==> src/rtl/serial_addsub.sv <==
// Digit-serial WIDTH-bit add/subtract, DIGIT bits per clock, LS digit first; result N=WIDTH/DIGIT cycles after start.
// No backpressure: start is taken in IDLE or DONE only, ignored while busy, never queued.
module serial_addsub #(
   parameter int WIDTH = 16,
   parameter int DIGIT = 4
) (
   input  logic             clk,
   input  logic             rst_n,
   input  logic             start,
   input  logic             sub,
   input  logic             cin,
   input  logic [WIDTH-1:0] a,
   input  logic [WIDTH-1:0] b,
   output logic             busy,
   output logic             done,
   output logic [WIDTH-1:0] z,
   output logic             cout,
   output logic             ovf
);
   localparam int N  = WIDTH / DIGIT;
   localparam int KW = (N > 1) ? $clog2(N) : 1;

   typedef enum logic [1:0] {IDLE, RUN, DONE} state_t;
   state_t state, state_nxt;

   logic [WIDTH-1:0] a_q, b_q, acc_q, acc_nxt;
   logic             carry_q;
   logic [KW-1:0]    k_q;
   logic [DIGIT:0]   dsum;
   logic             last, accept, c_msb;

   assign last   = (k_q == KW'(N - 1));
   assign accept = start && (state != RUN);

   // Operands shift down each cycle, so the current digit always sits in the low bits.
   assign dsum  = {1'b0, a_q[DIGIT-1:0]} + {1'b0, b_q[DIGIT-1:0]} + {{DIGIT{1'b0}}, carry_q};
   // Carry into the digit MSB recovered from that bit's sum and operands.
   assign c_msb = dsum[DIGIT-1] ^ a_q[DIGIT-1] ^ b_q[DIGIT-1];

   generate
      if (DIGIT == WIDTH) begin : g_single
         assign acc_nxt = dsum[DIGIT-1:0];
      end else begin : g_multi
         assign acc_nxt = {dsum[DIGIT-1:0], acc_q[WIDTH-1:DIGIT]};
      end
   endgenerate

   always_ff @(posedge clk or negedge rst_n) begin
      if (!rst_n) begin
         state <= IDLE;
      end else begin
         state <= state_nxt;
      end
   end

   always_comb begin
      state_nxt = state;
      busy      = 1'b0;
      done      = 1'b0;
      case (state)
         IDLE: begin
            if (start) state_nxt = RUN;
         end
         RUN: begin
            busy = 1'b1;
            if (last) state_nxt = DONE;
         end
         DONE: begin
            done      = 1'b1;
            state_nxt = start ? RUN : IDLE;
         end
         default: state_nxt = IDLE;
      endcase
   end

   always_ff @(posedge clk or negedge rst_n) begin
      if (!rst_n) begin
         a_q     <= '0;
         b_q     <= '0;
         acc_q   <= '0;
         carry_q <= 1'b0;
         k_q     <= '0;
         z       <= '0;
         cout    <= 1'b0;
         ovf     <= 1'b0;
      end else if (accept) begin
         a_q     <= a;
         b_q     <= sub ? ~b : b;
         carry_q <= sub ? ~cin : cin;
         k_q     <= '0;
      end else if (state == RUN) begin
         a_q     <= a_q >> DIGIT;
         b_q     <= b_q >> DIGIT;
         carry_q <= dsum[DIGIT];
         acc_q   <= acc_nxt;
         k_q     <= k_q + KW'(1);
         // Visible outputs move only once the whole word is assembled.
         if (last) begin
            z    <= acc_nxt;
            cout <= dsum[DIGIT];
            ovf  <= c_msb ^ dsum[DIGIT];
         end
      end
   end
endmodule

==> config.mk <==
export PLATFORM = ihp-sg13g2
export DESIGN_NAME = serial_addsub
export DESIGN_NICKNAME = d
export VERILOG_FILES = /design/src/rtl/serial_addsub.sv
export SDC_FILE = /design/constraint.sdc
export NUM_CORES = 1
export LEC_CHECK = 0
export ABC_AREA = 1
export BUFFER_PORTS_ARGS = -buffer_cell sg13g2_buf_2
export CAP_MARGIN = 15
export CORE_UTILIZATION = 51
export CTS_BUF_LIST = sg13g2_buf_4 sg13g2_buf_8
export CTS_CLUSTER_SIZE = 6
export DETAILED_ROUTE_END_ITERATION = 10
export PLACE_DENSITY = 0.91
export REMOVE_ABC_BUFFERS = 1
export SLEW_MARGIN = 15
export SYNTH_ARGS = -nofsm -noshare
export SYNTH_HDL_FRONTEND = slang
export SYNTH_SLANG_ARGS = --single-unit
==> constraint.sdc <==
create_clock -name clk -period 0.8 [get_ports clk]
set_input_delay 0.08 -clock clk [delete_from_list [all_inputs] [get_ports clk]]
set_output_delay 0.08 -clock clk [all_outputs]
set_load 0.005 [all_outputs]
; ---- After elaboration in Yosys (flattened, before gate mapping)
; Index checks and enable logic that the tools add are counted.
[totals]
register_bits = 71
output_inout_bits = 20
word_cells = 46
[classes]
addsub = 3
n_eq_ne = 6
n_mux = 16
bitwise = 6
reduce_logical = 6
[op_table]
columns = op, count
row1 = $mux 16, 5
row2 = $not 16->16, 1
row3 = $mux 2, 4
row4 = $mux 1, 6
row5 = $pmux 2 s3, 1
row6 = $add 4x4->5, 1
row7 = $add 5x1->5, 1
row8 = $eq 2x2->1 const B, 2
row9 = $ne 2x2->1 const B, 2
row10 = $reduce_and 2->1, 2
row11 = $reduce_and 3->1, 1
row12 = $xor 1x1->1, 3
row13 = $add 2x1->2 const B, 1
row14 = $eq 2x1->1 const B, 1
row15 = $logic_not 2->1, 1
row16 = $ne 2x1->1 const B, 1
row17 = $not 1->1, 2
row18 = $reduce_bool 2->1, 1
row19 = $logic_and 1x1->1, 1

; ---- Longest topological paths before layout
[logic_depth]
depth_word = 5
mapped_depth = 10

; ---- Least setup slack after synthesis
; No wires, ideal clock.
[synth_path]
path_type = reg-to-reg
start = register state[0]
end = register z[0]
setup_time_ps = 122
arrival_time_ps = 751
required_ps = 678
setup_slack_ps = -73
path_stages_with_launch = 6
synth_period_minus_slack_ps = 873
path_cell_list = dfrbpq_1 > nand2_2 > buf_8 > nor3_2 > buf_2 > mux2_1
[synth_via]
elab_chain_len = 4
[synth_lines]
columns = element, line_no
row1 = start: declaration, 24  ; state_t state, state_nxt;
row2 = start signal: assignment, 52  ; state <= state_nxt;
row3 = $ne 2x1->1, 33  ; assign accept = start && (state != RUN);
row4 = $logic_and 1x1->1, 33
row5 = $not 1->1 (no source line), -
row6 = $reduce_and 3->1 (no source line) *, -
row7 = end signal: assignment, 99  ; z <= acc_nxt;
row8 = end: declaration, 16  ; output logic [WIDTH-1:0] z,
; Mark *: on every way between the ends. The rest lies on a longest branch, timed or not.
; A chain may end at the register's enable or synchronous reset.

; ---- Final worst setup path
[layout_path]
start = register b_q[0]
end = register carry_q
[layout_via]
elab_chain_len = 4
[layout_lines]
columns = element, line_no
row1 = start: declaration, 26  ; logic [WIDTH-1:0] a_q, b_q, acc_q, acc_nxt;
row2 = start signal: assignment, 88  ; b_q <= sub ? ~b : b;
row3 = start signal: assignment, 93  ; b_q <= b_q >> DIGIT;
row4 = $add 4x4->5, 36  ; assign dsum = {1'b0, a_q[DIGIT-1:0]} + {1'b0, b_q[DIGIT-1:0]} + {{DIGIT{1'b0}}, carry_q};
row5 = $add 5x1->5, 36
row6 = $mux 1, 91  ; end else if (state == RUN) begin
row7 = $mux 1, 86  ; end else if (accept) begin
row8 = end signal: assignment, 89  ; carry_q <= sub ? ~cin : cin;
row9 = end signal: assignment, 94  ; carry_q <= dsum[DIGIT];
row10 = end: declaration, 27  ; logic carry_q;
; No other way between the ends. The select of a mux whose other input is x is not followed.

==> results.txt <==
- Result of the run: finished with violations
- Violations in the final reports: fanout limit, setup timing
* Root Driver: sg13g2_buf_4
* Area of the mapped netlist: 0.00556 sq mm
- STA puts the critical path data required time at 1020 ps.
* R2R Path End: carry_q
* Leakage: around 230 nW
* Dominant combinational cell family by area after synthesis: simple AND/OR/NAND/NOR gates
* Setup slack at placement: -128 ps
- The worst setup path is captured at a flop.
- DRT Metal2 WL: 7380 um
- The final number of hold-violating endpoints is 0.
* WP data arrival: about 1100 ps
- Leading post-synthesis cells by cell area: sg13g2_dfrbpq_1, sg13g2_nand2_1, sg13g2_nand3_1
* Worst skew pair latency: between 300 and 400 ps
* Initial DRT Pass Iterations: 4
* Complex-gate fraction of the synthesized area: 5.94%
* Core footprint: 0.0106 sq mm
- The synthesized netlist devotes 5.74% of its cell area to XOR and XNOR gates.
- Routed length on Metal4: 417 um
- Entering global routing, the biggest net connects 17 pins.
* RSZ-0062 raised after global routing: true
- CTS built an H-tree with a depth of 4.
- In the post-route analysis, the smallest setup slack over all paths is -125 ps.
- Length of routed Metal3 wiring: 4570 um
* Distinct cell type count of the synthesized netlist: 20
- Most common library cell in the layout ignoring fill and taps: sg13g2_nand2_1
- The biggest area contributor in the post-synthesis netlist is sg13g2_dfrbpq_1.
- The floorplan step set the die height to 139 um.
- After layout, the minimum clock period comes to 925 ps.
- The number of global-route vias before repair came to 2934.
- 0 antenna diodes ended up in the layout.
- In this run the critical register-to-register path is launched from b_q[0].
* Maximum count of clock buffers along a single path: 2
- TritonCTS built the clock tree.
* Cell seen most often among critical-path stages: sg13g2_nand2_2
* Number of rows in the core area: 27
- Measured along the x axis, the die boundary spans about 140 um.
- Relative to the synthesized area, the layout overhead comes to 54.2%.
- For flop-to-flop paths, the worst setup slack is -130 ps.
* Slew headroom: 91.4%
- In this run, synthesis produced a sequential element count of 67.
* Total via count in the routed design: 2780
- Sequential elements use 59.0% of the synthesized area.
- The signal on the critical path passes through nor2_2, o21ai_1, nand2_1, nand2_2, nand2_2, nand2_2, nand2_2, nand2_2, nand2_2, nand2_2.
* Grt total ovfl: 0
- Worst R2R Path Depth: 10
* Clk slew on worst S/H paths: 30 ps
- Boundary pin count: 57
- The net count of the finished layout is 537.
- The congestion estimate from routability-driven global placement came to roughly 0.54.
* Die area: 0.0194 sq mm
- The library cells used most frequently in the layout, excluding fill and tap cells, are sg13g2_nand2_1, sg13g2_dfrbpq_1, sg13g2_buf_2.
- Mapped Avg Cell Area: 16.7 sq um
- Fraction of synthesized area in multiplexers: approximately 1.3%
* Worst clock skew: 3.53 ps
* Global router's overall resource usage: 8.98%
- Worst Hold Launch: b[1]
* Detailed-route wire length per cell: 24.2 um
- Static timing analysis puts the maximum clock frequency at 1.08 GHz.
- Total of buffers placed on input and output ports: 56
- Layout cell share with drive strength beyond 1: 41.1%
- Post-route clock period utilization: 116%
- After detailed routing, the number of remaining DRC violations is 0.
- Detailed placement finished with a half-perimeter wire length of 8070 um.
* Number of max-slew violations in the final report: 0
- Summing internal, switching and leakage power gives 15.3 mW.
- Starting density of the core: 52.3%
* Synthesized instance count: 333
* Post-synthesis share of cell area spent on and, or, nand and nor gates: 23.0%
* Initial antenna violation count: 0
* Total of warnings raised by yosys: 1
* VDD IR max: 26.3 mV
* Clock buffer count from CTS: 17
- Min-Delay Endpoint: b_q[1]
* Critical path startpoint category: flop
- Critical-path cell with the highest stage delay: sg13g2_dfrbpq_2
- Clock net sink count: 67
- Number of setup violations in the final report: between 50 and 60
- Via-per-instance ratio: 5.44
- Max-cap violations in this run came to 0.
- Summed over all layers, the routed wires come to 12400 um.
- The number of max-fanout violations in the final report came to 1.
- The critical path contains buffers and inverters numbering 0 combined.
* Hold crit path type: in2reg
- In this run, the number of DRC markers left after iteration 0 of detailed routing was between 150 and 200.
- Classification of the worst setup path: reg2reg
- The share of synthesized area in the top cell type comes to 59.0%.
- Tap insertion was completed with 0 tapcells.
- In this run the remaining antenna-violating nets after routing total 0.
- Worst hold stages: 4
- Family of cells with the greatest summed delay on the critical path: simple AND/OR/NAND/NOR gates
- Along the worst path, the maximum fanout reaches 3.
* Pwr/cell area: 1780 mW/mm^2
- First-pass GRT wire length: 19400 um
- For this run, the slowest stage of the critical path takes ~200 ps.
* Transition at the pin with the smallest max-transition slack: 214 ps
kinds of logic after synthesis:
family	Yosys count
flops	67
simple gates	165
buf+inv	39
xor+xnor	22
compound gates	36
mux	4
worst register-to-register path: stages, from the launching register on:
cell and delay (ps):
sg13g2_dfrbpq_2 200, sg13g2_nor2_2 40, sg13g2_o21ai_1 100, sg13g2_nand2_1 90, sg13g2_nand2_2 50, sg13g2_nand2_2 70, sg13g2_nand2_2 70, sg13g2_nand2_2 70
sg13g2_nand2_2 50, sg13g2_nand2_2 50, sg13g2_nand2_2 30
registers in the layout, summed over array words and instances (netlist names), 2 cells and up:
name	count
b_q	16
acc_q	12
a_q	16
k_q	2
state	2
z	16
Yosys cell counts, drive strengths merged:
cell type / count
nor2b: 1
mux2: 4
xor2: 15
nor2: 20
a21oi: 15
o21ai: 19
nor3: 1
inv: 23
nand3: 27
buf: 16
dfrbpq: 67
a22oi: 2
xnor2: 7
nand2: 116
stage by stage:
| stage | cell area, sq um | hold WS [ps] | setup TNS [ps] | util, % | instances |
|---|---|---|---|---|---|
| global placement | 6710 | 246 | -434 | 63.1 | 441 |
| finish | 8580 | 3.77 | -4500 | 80.7 | 511 |
| floorplan | 5420 | 177 | -20300 | - | 317 |
| global route | 8580 | -7.58 | -8360 | 80.7 | 511 |
| detailed placement | 6710 | 253 | -1880 | 63.1 | 441 |
| CTS | 8170 | 2.61 | -4430 | 76.9 | 508 |
worst max-delay path by stage:
stage,endpoint,from,depth (start not counted)
finish,carry_q,b_q[0],10
global route,busy,state[1],5
CTS,z[6],state[1],7
detailed placement,z[4],state[1],7
global placement,carry_q,a_q[0],10
floorplan,z[0],state[0],3
cell type report:
cell class | count | area (sq um)
Clock buffer | 17 | 392
Clock inverter | 13 | 70.8
Fill cell | 362 | 2050
Inverter | 23 | 149
Multi-Input combinational cell | 227 | 2300
Sequential cell | 67 | 3290
Timing Repair Buffer | 164 | 2380
routing by layer:
| layer | track usage, % | up-vias | part of all wire, % |
|---|---|---|---|
| Metal5 | 0 | - | 0 |
| Metal1 | - | 1460 | - |
| Metal2 | 25.4 | 1248 | 60 |
| Metal4 | 0.0958 | 0 | 3.4 |
| Metal3 | 12.1 | 72 | 37 |
where the power goes:
part,switching [mW],internal [mW]
Sequential,0.577,6.64
Combinational,2.53,3.02
Clock,0.954,1.55
repair_timing:
item | in CTS | in global routing
gates resized for setup | 86 | 53
hold endpoints to repair | 32 | 1
hold buffers | 29 | 1
endpoints found under the setup margin | 55 | 68
pin swaps | 10 | 9
setup buffers | 9 | 7
No activity file was read; power rests on OpenSTA's default activity.
